===== config.mk =====
export PLATFORM = ihp-sg13g2
export DESIGN_NAME = seq_div4
export DESIGN_NICKNAME = d
export VERILOG_FILES = /design/src/rtl/seq_div4.sv
export SDC_FILE = /design/constraint.sdc
export NUM_CORES = 1
export LEC_CHECK = 0
export BUFFER_PORTS_ARGS = -buffer_cell sg13g2_buf_4
export CAP_MARGIN = 40
export CELL_PAD_IN_SITES_DETAIL_PLACEMENT = 0
export CELL_PAD_IN_SITES_GLOBAL_PLACEMENT = 1
export CORE_MARGIN = 18
export CORE_UTILIZATION = 45
export DETAILED_ROUTE_END_ITERATION = 12
export GPL_TIMING_DRIVEN = 0
export HOLD_SLACK_MARGIN = 0.05
export PLACE_DENSITY_LB_ADDON = 0.1
export SYNTH_ARGS = -nofsm -noshare
export SYNTH_HDL_FRONTEND = slang
export SYNTH_SLANG_ARGS = --single-unit

===== constraint.sdc =====
create_clock -name clk -period 1.9 [get_ports clk]
set_clock_uncertainty 0.2 [all_clocks]
set_input_delay 0.095 -clock clk [delete_from_list [all_inputs] [get_ports clk]]
set_output_delay 0.095 -clock clk [all_outputs]
set_load 0.05 [all_outputs]

===== src/rtl/seq_div4.sv =====
// Sequential restoring divider: one quotient bit per cycle, MSB first.
// Quot/Rem/Dz are updated only when the FSM enters DONE (or on reset).
module seq_div4 #(
    parameter int unsigned WIDTH = 4  // must be >= 2
) (
    input  logic             clk,
    input  logic             rst,
    input  logic             start,
    input  logic [WIDTH-1:0] A,
    input  logic [WIDTH-1:0] B,
    output logic [WIDTH-1:0] Quot,
    output logic [WIDTH-1:0] Rem,
    output logic             busy,
    output logic             done,
    output logic             Dz
);

    localparam int unsigned CW = (WIDTH > 1) ? $clog2(WIDTH) : 1;
    localparam logic [CW-1:0] LAST = CW'(WIDTH - 1);

    localparam logic [1:0] IDLE = 2'd0;
    localparam logic [1:0] CALC = 2'd1;
    localparam logic [1:0] DONE = 2'd2;

    logic [1:0]       state;
    logic [WIDTH-1:0] dvd;   // dividend bits shift out the top, quotient bits shift in below
    logic [WIDTH-1:0] dvs;
    logic [WIDTH-1:0] prem;
    logic [CW-1:0]    cnt;

    logic [WIDTH:0]   pshift;
    logic [WIDTH+1:0] diff;
    logic             ge;
    logic [WIDTH-1:0] pnext;
    logic [WIDTH-1:0] qnext;
    logic             unused_diff;

    // Subtract as P' + ~B + 1; the carry out of the WIDTH+1 bit field means no borrow.
    always_comb begin
        pshift = {prem, dvd[WIDTH-1]};
        diff   = {1'b0, pshift} + {1'b0, ~{1'b0, dvs}} + {{(WIDTH + 1){1'b0}}, 1'b1};
        ge     = diff[WIDTH+1];
        pnext  = ge ? diff[WIDTH-1:0] : pshift[WIDTH-1:0];
        qnext  = {dvd[WIDTH-2:0], ge};
    end

    // The restored remainder is always below B, so this bit is zero whenever it is used.
    assign unused_diff = diff[WIDTH];

    always_ff @(posedge clk) begin
        if (rst) begin
            state <= IDLE;
            dvd   <= '0;
            dvs   <= '0;
            prem  <= '0;
            cnt   <= '0;
            Quot  <= '0;
            Rem   <= '0;
            Dz    <= 1'b0;
        end else begin
            case (state)
                IDLE: begin
                    if (start) begin
                        if (B != '0) begin
                            dvd   <= A;
                            dvs   <= B;
                            prem  <= '0;
                            cnt   <= '0;
                            state <= CALC;
                        end else begin
                            Quot  <= '1;
                            Rem   <= A;
                            Dz    <= 1'b1;
                            state <= DONE;
                        end
                    end
                end
                CALC: begin
                    dvd  <= qnext;
                    prem <= pnext;
                    cnt  <= cnt + 1'b1;
                    if (cnt == LAST) begin
                        Quot  <= qnext;
                        Rem   <= pnext;
                        Dz    <= 1'b0;
                        state <= DONE;
                    end
                end
                DONE:    state <= IDLE;
                default: state <= IDLE;
            endcase
        end
    end

    assign busy = (state == CALC);
    assign done = (state == DONE);

endmodule


==> run summary, run 1 <==
The tools report the number of antenna-violating nets in the routed design as 0. After clock tree synthesis, the setup repair step added 0 buffers. The maximum level of the CTS H-tree is 2, and the wire length after detailed routing is 5455 um.

The part of the cycle the worst path needs is 87.32%. The longest clock path from root to sink contains 2 buffers. The first detailed-routing pass took 4 iterations. Entering global routing, the biggest net connects 9 pins.

In this run switching power makes up 19.58% of total power. The clock insertion delay at the later pin of the skew report is 200 ps, and the summed instance area of the synthesized netlist is 0.002642 mm2. From left edge to right edge, the die measures 112.6 um. The first global-routing pass estimated 8863 um of wire.

The mean cell area of the mapped netlist came out at 14.84 um2. The routed length per placed instance was 22.17 um; the area fraction in compound gates after synthesis was 18.20%. The total clock buffers created by CTS is 5, and the total die area is 0.01268 mm2. IR analysis of the VDD net gives a maximum drop of 2.616 mV.

After synthesis, the largest family of logic cells by area is simple AND/OR/NAND/NOR gates. TritonCTS built the clock tree. The worst setup path is captured at a register. For the finished layout, the period the worst path requires is 1659 ps. The final antenna diode count was 0; the vias per cell was 5.898. Of the total synthesized cell area, the portion taken by AND, OR, NAND and NOR gates is 26.37%.

After detailed placement, the design holds a cell count of 228. The tightest min-delay check is of the register to register type. The tools report the number of warning messages in the yosys log as 1. The max-fanout violation count is 0, and the number of cells produced by synthesis is 178. The run gives 0 as the total count of hold-check failures in the final report. The number of DRC violations after detailed routing was 0; the HPWL reported at the end of detailed placement was 4231 um.

The count of cells in the finished layout, fillers not included, comes to 246. Sequential cells burn 66.3% of the power. Setup repair after global routing left no endpoint under its margin.

Area of the core: 0.005770 mm2. For this run, the total global-route usage over all layers was measured as 6.431%. In this run the worst path has a maximum fanout of 8. After Yosys synthesis, XOR and XNOR cells account for 1.099% of the synthesized area.

The die span in y was 112.6 um; the number of I/O port buffers was 20. Power spread over the standard cell area amounts to 333.8 mW/mm2. The run gives 167 as the initial detailed-routing violation count. The final weighted congestion of routability-driven global placement is 0.4838. Multiplexer cells account for 2.747% of the synthesized area. The layout-stage area growth over the synthesis result is 28.78%, and the via count of the first global-routing pass is 1466.

The detailed-route via count was 1451; the switching power summed over all nets was 222.4 uW. The tree is rooted in a buf_4. The routed design uses 305 um of Metal4 wire. The number of different library cells used by synthesis comes to 29.

Setup violations remaining at the end of the flow were counted as 0. Leaving out fill and tap cells, the most frequent cells in the layout are buf_4, a21oi_1, dfrbpq_1, tiehi, nor2_1. The library cell with the largest summed area after synthesis was dfrbpq_1. The run finished with clean final reports. Of the cells placed in the final design, the portion with a size suffix greater than 1 is 12.60%.

The worst path required time came out at 1770 ps. At the end of the flow, the number of nets in the layout was 256. The initial utilization of the core area, before any placement, comes to 45.79%. Relative slew slack: 88.77%. The flip-flop cell with the highest count after synthesis is dfrbpq_1. Counting the fill cells in the layout gives 319. STA classifies the critical path startpoint as a primary input. In this run the core area contains 20 standard-cell rows. After clock tree synthesis, the clock-pin slew on the worst setup and hold paths is 50 ps. The wire length the detailed router placed on Metal2 is 2836 um. The logs give 0 ps for the accumulated negative setup slack and 0 for the residual overflow from global routing. The worst setup path is of the primary input to register kind. The count of final max-slew check failures is 0. The part of the power in the clock network is 19.7%. The critical path data arrival time is 1530 ps.

The synthesized flop and latch total was 25; the sum of Metal3 wire segment lengths after detailed routing was 2313 um. The boundary pin count was 22; the initial antenna violation count was 0. Across the run, the number of max-cap violations was 0.

The logs give 46.36% for the proportion of synthesized chip area in sequential cells and 25 for the number of sinks on the clock net. Cell internal power was estimated by the tool at 913.0 uW. The slew at the pin with the worst max-slew slack was 281.5 ps. For this design the static power due to leakage is 0.1656 uW. After synthesis, the cell types taking the most area are dfrbpq_1, a21oi_1, nor2_1, o21ai_1, nand2_1.

The proportion of power drawn by combinational gates is 14.0%, and the maximum clock frequency is 602.7 MHz. Across the placement rows, the number of tap cells is 0. The proportion of netlist area held by the largest area contributor came out at 46.36%.
[area by class of cell]
type	instances	area, um2	share of cell area, %
timing repair buffer	36	497.1	14.61
tie	25	181.4	5.333
multi-input combinational	135	1279	37.60
inverter	12	65.32	1.920
clock inverter	3	16.33	0.4800
clock buffer	5	72.58	2.133
sequential	25	1225	36.00
buffer	5	65.32	1.920
[synthesized netlist by cell type, types with 2 or more instances]
cell type / number
a21o_1: 3
or2_1: 3
o21ai_1: 14
nor3_1: 5
xnor2_1: 2
nand2b_1: 10
mux2_1: 4
a21oi_1: 28
nand2_1: 16
dfrbpq_1: 25
buf_4: 3
nand4_1: 2
nand3b_1: 3
nand3_1: 5
a221oi_1: 2
nor4_1: 3
inv_1: 12
nor2_1: 18
and2_1: 2
a22oi_1: 3
nor2b_1: 7
[logic make-up after synthesis]
family | count (synthesis)
AO/OA/AOI/OAI | 50
flip-flops | 25
multiplexers | 4
AND/OR/NAND/NOR | 79
XOR/XNOR | 2
other | 1
buffers and inverters | 17
[per-stage QoR]
| step | hold slack, ps | area (um2) | setup WS (ps) | util, % | total power [uW] |
|---|---|---|---|---|---|
| 2_1_floorplan | -3.057 | 2816 | 554.9 | - | 857.7 |
| 3_3_place_gp | 69.63 | 3106 | 421.4 | 53.84 | 898.2 |
| 3_5_place_dp | 52.00 | 3150 | 381.6 | 54.59 | 907.0 |
| 4_1_cts | 98.31 | 3402 | 255.5 | 58.96 | 1141 |
| 5_1_grt | 112.4 | 3402 | 144.2 | 58.96 | 1183 |
| 6_report | 93.74 | 3402 | 240.9 | 58.96 | 1136 |
[power by group through the flow]
stage / Clock, uW / Sequential (uW) / Combinational, uW
final: 224 / 753 / 158
after global routing: 254 / 755 / 174
after CTS: 231 / 753 / 157
after detailed placement: 0 / 764 / 143
after global placement: 0 / 762 / 136
after floorplan: 0 / 764 / 93.9
[state kept, by name (all words and copies together), names as in the netlist]
name and flops:
dvs 4, dvd 4, Rem 4, prem 4
cnt 2, Dz 1, state 2, Quot 4
[critical path: stages]
cell           delay [ps]
dlygate4sd3_1         360
buf_4                  80
or4_1                 270
a21oi_1               100
or2_1                 120
buf_1                 100
buf_1                 200
a22oi_1               120
a21oi_1                70
[metal layers]
layer	global-route usage (%)	share of wire, %	up-vias
Metal5	0	0	-
Metal4	0.2301	5.6	0
Metal3	9.795	42	56
Metal2	16.56	52	650
Metal1	-	-	745
[worst paths after layout]
kind	startpoint	cells past startpoint	end	slack (ps)
worst max-delay path	B[3]	9	prem[3]$_SDFFE_PP0P_	240
worst min-delay path	Quot[2]$_SDFFE_PP0P_	2	Quot[2]$_SDFFE_PP0P_	90
worst max register to register	state[1]$_SDFFE_PP0P_	8	prem[0]$_SDFFE_PP0P_	350
worst min register to register	Quot[2]$_SDFFE_PP0P_	2	Quot[2]$_SDFFE_PP0P_	90
[what timing repair did]
item | 4_1_cts | 5_1_grt
hold endpoints to repair | 17 | 0
endpoints found under the setup margin | 0 | 0
gates resized for setup | 0 | 0
hold buffers | 10 | 0
Power figures use the tool's default switching activity.
==> inputs of run 2 (changes only) <==
- REMOVE_ABC_BUFFERS: unset -> 1
==> run 2 against run 1 <==
Sequential power hardly changed. Power about the same. Highest routed layer unchanged. Fmax is 5.3% lower. Global-route usage decreased by 0.43 points. Setup slack got worse by 92 ps. Clock power about the same. Die area did not move. Cell area rose by 1.3%. Flip-flop and latch count is the same. Register-to-register slack got worse by 200 ps. Count of clock-buffer cells in the layout did not move.
==> run summary, run 2 (synthesis gave the netlist of run 1 again) <==
The run finished with clean final reports. Leaving out fill and tap cells, the most frequent cells in the layout are a21oi_1, buf_4, dfrbpq_1, tiehi, nor2_1. The number of antenna diodes in the final layout is 0. At the worst endpoint, the arrival time is 1620 ps.

The tools report the total count of hold-check failures in the final report as 0. Counting stages on the worst path, the most repeated cell is buf_1. Pin placement for this block handled 22 I/O pins.

The max-fanout violation count is 0. The H-tree generated during clock tree synthesis spans 2 levels. The via count of the first global-routing pass is 1464, and the instance count on the critical path is 10. The worst register-to-register path has a depth of 10. The critical path starts at state[1]$_SDFFE_PP0P_.

Dividing the detail-routed wire length by the instance count gives 20.41 um. The run gives 316 as the number of fill cells in the layout. After layout, the worst path uses 92.16% of the clock period.

For the setup slack at placement, the log shows 185.8 ps. The reg-to-reg setup timing slack is 150 ps. After routing the design area is 0.003446 mm2. The worst path meets setup with 148.9 ps of slack. Cell internal power was estimated by the tool at 915.6 uW.

The multi-input combinational cell area came out at 0.001279 mm2. Derived from the worst setup path, the maximum achievable clock frequency is 571.1 MHz. Once the clock tree was built, the resizer swapped 0 gates to a different size. In this run the cell area measured after placement is 0.003128 mm2. The critical path goes through nand2b_1 -> buf_1 -> inv_1 -> buf_1 -> buf_1 -> nand2_1 -> nor2_1 -> mux2_1 -> nor2_1 -> a21oi_1.

The count of buffers added on input and output ports is 21. The share of layout cells above drive strength 1 is 11.60%. The count of final max-slew check failures was 0. The number of max-capacitance violations reported was 0.

Summed over all cells, the static leakage comes to 0.1636 uW. The cell sitting at the root of the clock tree is a buf_4. The vias per cell came out at 5.696. The area of the core was 0.005770 mm2; the initial detailed-routing violation count was 94. The worst path required time was 1770 ps; the number of nets at the end of the flow was 260. In this design, the stage delay of the slowest critical-path cell is 240 ps. For the peak ir drop on the vdd network, the log shows 3.387 mV. The total placed cells including tap cells was 228; the number of DRC violations after detailed routing was 0. The worst hold path depth works out to 2. The analysis attributes to net switching a power of 219.3 uW. From synthesis to final layout, the design area changed by 30.43%.

Leaving out fill and tap cells, the most frequent cell in the layout is a21oi_1. The tools report the total iterations of the first detailed-routing run as 4. The tools report the startpoint class of the critical path as a register. Along the worst path, the maximum fanout reaches 8. The first global-routing pass estimated 8460 um of wire.

Counting the buffers created by CTS gives 5. After routing, the total negative slack on setup checks comes to 0 ps. Setup repair after global routing left no endpoint under its margin. After detailed routing, the total wire length is 5102 um. The critical path contains buffers and inverters numbering 4 combined. Terminus of the critical flop-to-flop path: prem[0]$_SDFFE_PP0P_. The die span in y is 112.6 um, and the proportion of power drawn by combinational gates is 14.1%. The run gives 6.001% as the total routing resource utilization after global routing. TritonCTS built the clock tree.

The run gives 89.13% as the relative slew slack. The type of the most critical hold path was register to register. Entering global routing, the biggest net connects 9 pins.

The most critical setup path has its endpoint at prem[0]$_SDFFE_PP0P_. The cell family with the largest share of critical-path delay was buffers and inverters. The final weighted congestion of routability-driven global placement is 0.4732. Total number of placement rows: 20. The total power density per cell area was 329.4 mW/mm2. Registers take 0.001225 mm2. The logs give 45.79% for the starting density of the core and 0.01268 mm2 for the total die area. The type of the worst setup path is register to register. In this run the critical register-to-register path is launched from state[1]$_SDFFE_PP0P_. The capturing element type of the critical path was a register.

The clock insertion delay at the later pin of the skew report was 200 ps; the largest buffer count on any clock path was 2. The clock network burns 19.5% of the power. In this run the remaining antenna-violating nets after routing total 0.

Tap insertion was completed with 0 tapcells. After clock tree synthesis, the clock-pin slew on the worst setup and hold paths is 50 ps. The switching share of power was 19.32%; the non-filler instance count after layout was 250.

The horizontal die dimension was 112.6 um. The slew at the pin with the worst max-slew slack is 272.4 ps, and the post-layout minimum cycle time is 1751 ps. The tools report the residual overflow from global routing as 0. The HPWL reported at the end of detailed placement is 3954 um, and the sequential share of power is 66.4%. On the critical path, the stage with the largest delay is an instance of dfrbpq_1. The run gives 25 as the number of sinks on the clock net.

The routed layout has 1424 vias. For the initial antenna violation count, the log shows 0. Setup violations remaining at the end of the flow were counted as 0.
## run 2: cell count changes in the layout (fill, tap and decap cells not counted), sizes merged
cell | previous run | this run
dlygate4sd3 | 10 | 14
buf | 35 | 36
dlygate4sd1 | 1 | 0
## run 2: worst min path at each step
stage / slack, ps / to / from
3_3_place_gp: 70 / dvs[1]$_SDFFE_PP0P_ / B[1]
2_1_floorplan: -50 / Rem[2]$_SDFFE_PP0P_ / rst
5_1_grt: 120 / Quot[3]$_SDFFE_PP0P_ / Quot[3]$_SDFFE_PP0P_
4_1_cts: 100 / Quot[2]$_SDFFE_PP0P_ / Quot[2]$_SDFFE_PP0P_
3_5_place_dp: 70 / dvs[3]$_SDFFE_PP0P_ / B[3]
6_report: 90 / Quot[2]$_SDFFE_PP0P_ / Quot[2]$_SDFFE_PP0P_
## run 2: cell type report
class	instances	share of cell area, %
Clock inverter	3	0.4739
Multi-Input combinational cell	135	37.12
Timing Repair Buffer	45	17.59
Tie cell	25	5.266
Inverter	12	1.896
Clock buffer	5	2.106
Sequential cell	25	35.54
## run 2: power groups by stage
| stage | logic [uW] | clock network (uW) | registers (uW) |
|---|---|---|---|
| floorplan | 85.5 | 0 | 764 |
| global placement | 129 | 0 | 762 |
| detailed placement | 139 | 0 | 763 |
| CTS | 158 | 228 | 753 |
| global route | 176 | 251 | 755 |
| finish | 160 | 222 | 753 |
## run 2: timing repair
item	4_1_cts	5_1_grt
hold buffers	14	0
setup buffers	0	0
endpoints found under the hold margin	17	0
endpoints found under the setup margin	0	0
## run 2: per-stage QoR
step,utilization (%),hold WS [ps],power [uW]
after floorplan,-,-52.28,849.3
after global placement,52.96,68.74,890.8
after detailed placement,54.21,71.73,902.2
after CTS,59.72,98.66,1139
after global routing,59.72,119.3,1182
final,59.72,94.63,1135
## run 2: metal layers
layer   GRT usage (%)  wire, um
Metal5              0         0
Metal4              0        95
Metal3          10.17      2359
Metal2          14.30      2647
## run 2: worst reg2reg max path: cells and delay by family (launching register included)
kind                   cells  stage delay, ps
AO/OA/AOI/OAI              1              70
flip-flops                 1             240
AND/OR/NAND/NOR            4             390
buffers and inverters      4             600
multiplexers               1             110
==> inputs of run 3 (changes only) <==
- CORE_UTILIZATION: 45 -> 30
==> run 3 against run 2 <==
Count of clock-buffer cells in the layout did not move. Power rose by 0.49%. Utilization shrank 19 points. Fmax grew 0.11%. Routed wire length rose by 6.1%. Register-to-register slack barely moved. Sequential share of layout area shrank 0.17 points. Largest power group unchanged.
==> run summary, run 3 (synthesis gave the netlist of run 1 again) <==
The later pin in the worst-skew pair is clocked with a latency of 200 ps. The critical path contains buffers and inverters numbering 5 combined. The number of I/O port buffers came out at 21. In this run the most used layer during global routing was Metal2.

The number of antenna diodes in the final layout is 0. Among cell families on the critical path, the largest total delay comes from buffers and inverters. Of the available clock period, the critical path in the final layout requires 92.06%. The layout-stage area growth over the synthesis result is 31.04%, and the critical path data arrival time is 1620 ps.

The floorplan has 24 rows. For the area of the core, the log shows 0.008491 mm2. Setup repair after global routing left no endpoint under its margin. The tools report the total iterations of the first detailed-routing run as 4. The share of layout cells above drive strength 1 is 13.20%. The tools report the total placed cells including tap cells as 228. After layout, the worst setup slack is 150.8 ps.

Wire segments on Metal3 add up to 2390 um in the final route. The tree is rooted in a buf_4. The library cell contributing the largest single delay on the critical path is dfrbpq_1.

At the end of the flow the core is filled with cells to 40.77%. For this run, the slowest stage of the critical path takes 250 ps. The worst-case IR drop observed on VDD is 3.275 mV.

Routed length per placed instance: 21.65 um. The maximum number of pins on one net before global-route repair was 9; the number of DRC violations after detailed routing was 0. In this run the tightest slew margin relative to its limit is 89.03%.

The tools report the via count of the first global-routing pass as 1447. Clock-pin slew was measured on the worst setup and hold paths at 50 ps. Setup violations remaining at the end of the flow were counted as 0. The detailed-route via count came out at 1375. From bottom edge to top edge, the die measures 129.8 um. For the max-fanout violation count, the log shows 0. For the reg-to-reg setup timing slack, the log shows 150 ps.

Type of the most critical hold path: register to register. The library cell used most frequently in the layout, excluding fill and tap cells, is a21oi_1. The analysis attributes to net switching a power of 223.2 uW.

The worst setup path is launched from a register. The worst path required time is 1770 ps. The total power density per cell area is 329.5 mW/mm2, and the maximum clock frequency is 571.7 MHz.

The sequential share of power came out at 66.1%. The critical path goes through nand2b_1 -> buf_2 -> buf_2 -> inv_1 -> buf_1 -> buf_2 -> nand2_1 -> nor2_1 -> mux2_1 -> nor2_1 -> a21oi_1. The run gives 250 as the non-filler instance count after layout. Global routing consumed, on the Metal2 layer, 11.83% of the routing resources. In the detailed route, the total length drawn on Metal4 is 99 um. For the pin with the worst max-slew slack, the measured transition is 275.1 ps. Summed over all failing endpoints, the final setup total negative slack is 0 ps. The wire length the detailed router placed on Metal2 is 2923 um. Number of max-capacitance violations reported: 0. The library cells used most frequently in the layout, excluding fill and tap cells, are a21oi_1, buf_4, dfrbpq_1, tiehi, nor2_1. The flow ran to the end, and the final reports show no timing, DRC or antenna violations.

The horizontal die dimension is 129.8 um. The global-route wire length before repair is 8913 um. For the count of final max-slew check failures, the log shows 0.

The initial antenna violation count is 0, and the vias per cell is 5.500. For the final weighted congestion of routability-driven global placement, the log shows 0.4661. The initial utilization of the core area, before any placement, comes to 31.11%.

The instance count on the critical path is 11. Capturing element type of the critical path: a register. TritonCTS built the clock tree. In this run, the clock network consumes 19.8% of the power. The post-layout minimum cycle time works out to 1749 ps.

Total die area: 0.01686 mm2. Summed over all cells, the static leakage comes to 0.3277 uW. The worst hold path depth came out at 2.

The total routing resource utilization after global routing is 4.672%. In the global route stage, Metal4 resource usage came out at 0%. The internal portion of the total power is 917.0 uW. The routed design has 5413 um of wire. Metal3 layer usage reported by global route: 7.417%.

In this run the deepest clock path goes through 2 buffers. The flow inserted 0 tap cells. The final layout contains 260 nets. The total count of hold-check failures in the final report is 0, and the largest fanout of any net on the critical path is 8. In this design, the critical path's most frequently occurring cell is buf_2. The maximum level of the CTS H-tree was 2; the number of sinks on the clock net was 25. The worst setup path is of the register to register kind. The total clock buffers created by CTS was 5; the number of fill cells in the layout was 553. Boundary pin count: 22. Number of antenna-violating nets in the routed design: 0. The design draws 1141 uW.

The switching share of power is 19.57%. The setup slack at placement is -39.23 ps, and the count of cells along the worst register-to-register path is 11. The HPWL after detailed placement is 4208 um. Global routing finished with a remaining overflow of 0.

Combinational logic is responsible for 14.1% of the overall power. In this run, the number of DRC markers left after iteration 0 of detailed routing was 76.
run 3: changes by cell type in the layout (fill, tap and decap cells not counted):
| cell | before | now |
|---|---|---|
| buf_1 | 10 | 7 |
| buf_2 | 0 | 3 |
| nor4_1 | 3 | 2 |
| nor4_2 | 0 | 1 |
run 3: final timing paths:
kind	from	to
max reg2reg	state[1]$_SDFFE_PP0P_	prem[0]$_SDFFE_PP0P_
max	state[1]$_SDFFE_PP0P_	prem[0]$_SDFFE_PP0P_
min reg2reg	Quot[2]$_SDFFE_PP0P_	Quot[2]$_SDFFE_PP0P_
min	Quot[2]$_SDFFE_PP0P_	Quot[2]$_SDFFE_PP0P_
run 3: repair_timing:
action	4_1_cts	5_1_grt
setup endpoints to repair	4	4
resized for setup	2	2
setup buffers	0	0
hold endpoints to repair	17	0
hold buffers	14	0
run 3: power by group through the flow:
| stage | registers (uW) | clock network [uW] | logic [uW] |
|---|---|---|---|
| final | 754 | 226 | 161 |
| after floorplan | 764 | 0 | 85.5 |
| after global placement | 763 | 0 | 132 |
| after global routing | 754 | 260 | 178 |
| after CTS | 753 | 238 | 161 |
| after detailed placement | 763 | 0 | 140 |
run 3: per-stage QoR:
step / hold WS (ps) / area [um2]
2_1_floorplan: -52.28 / 2751
3_3_place_gp: 73.44 / 3055
3_5_place_dp: 76.05 / 3128
4_1_cts: 96.20 / 3449
5_1_grt: 122.2 / 3462
6_report: 91.82 / 3462
run 3: routing by layer:
layer / part of all wire, % / vias to the layer above
Metal1: - / 746
Metal2: 54 / 603
Metal3: 44 / 26
Metal4: 1.8 / 0
Metal5: 0 / -
run 3: tightest hold or removal path, cell delays in order, from the launching register on:
cell	delay [ps]
dfrbpq_1	190
inv_1	30
a21oi_1	50
run 3: area by class of cell:
class	instances	area (um2)	area share [%]
tie	25	181.4	5.241
timing repair buffer	45	611.5	17.66
clock buffer	5	72.58	2.096
clock inverter	3	16.33	0.4717
sequential	25	1225	35.38
inverter	12	65.32	1.887
multi-input combinational	135	1290	37.26
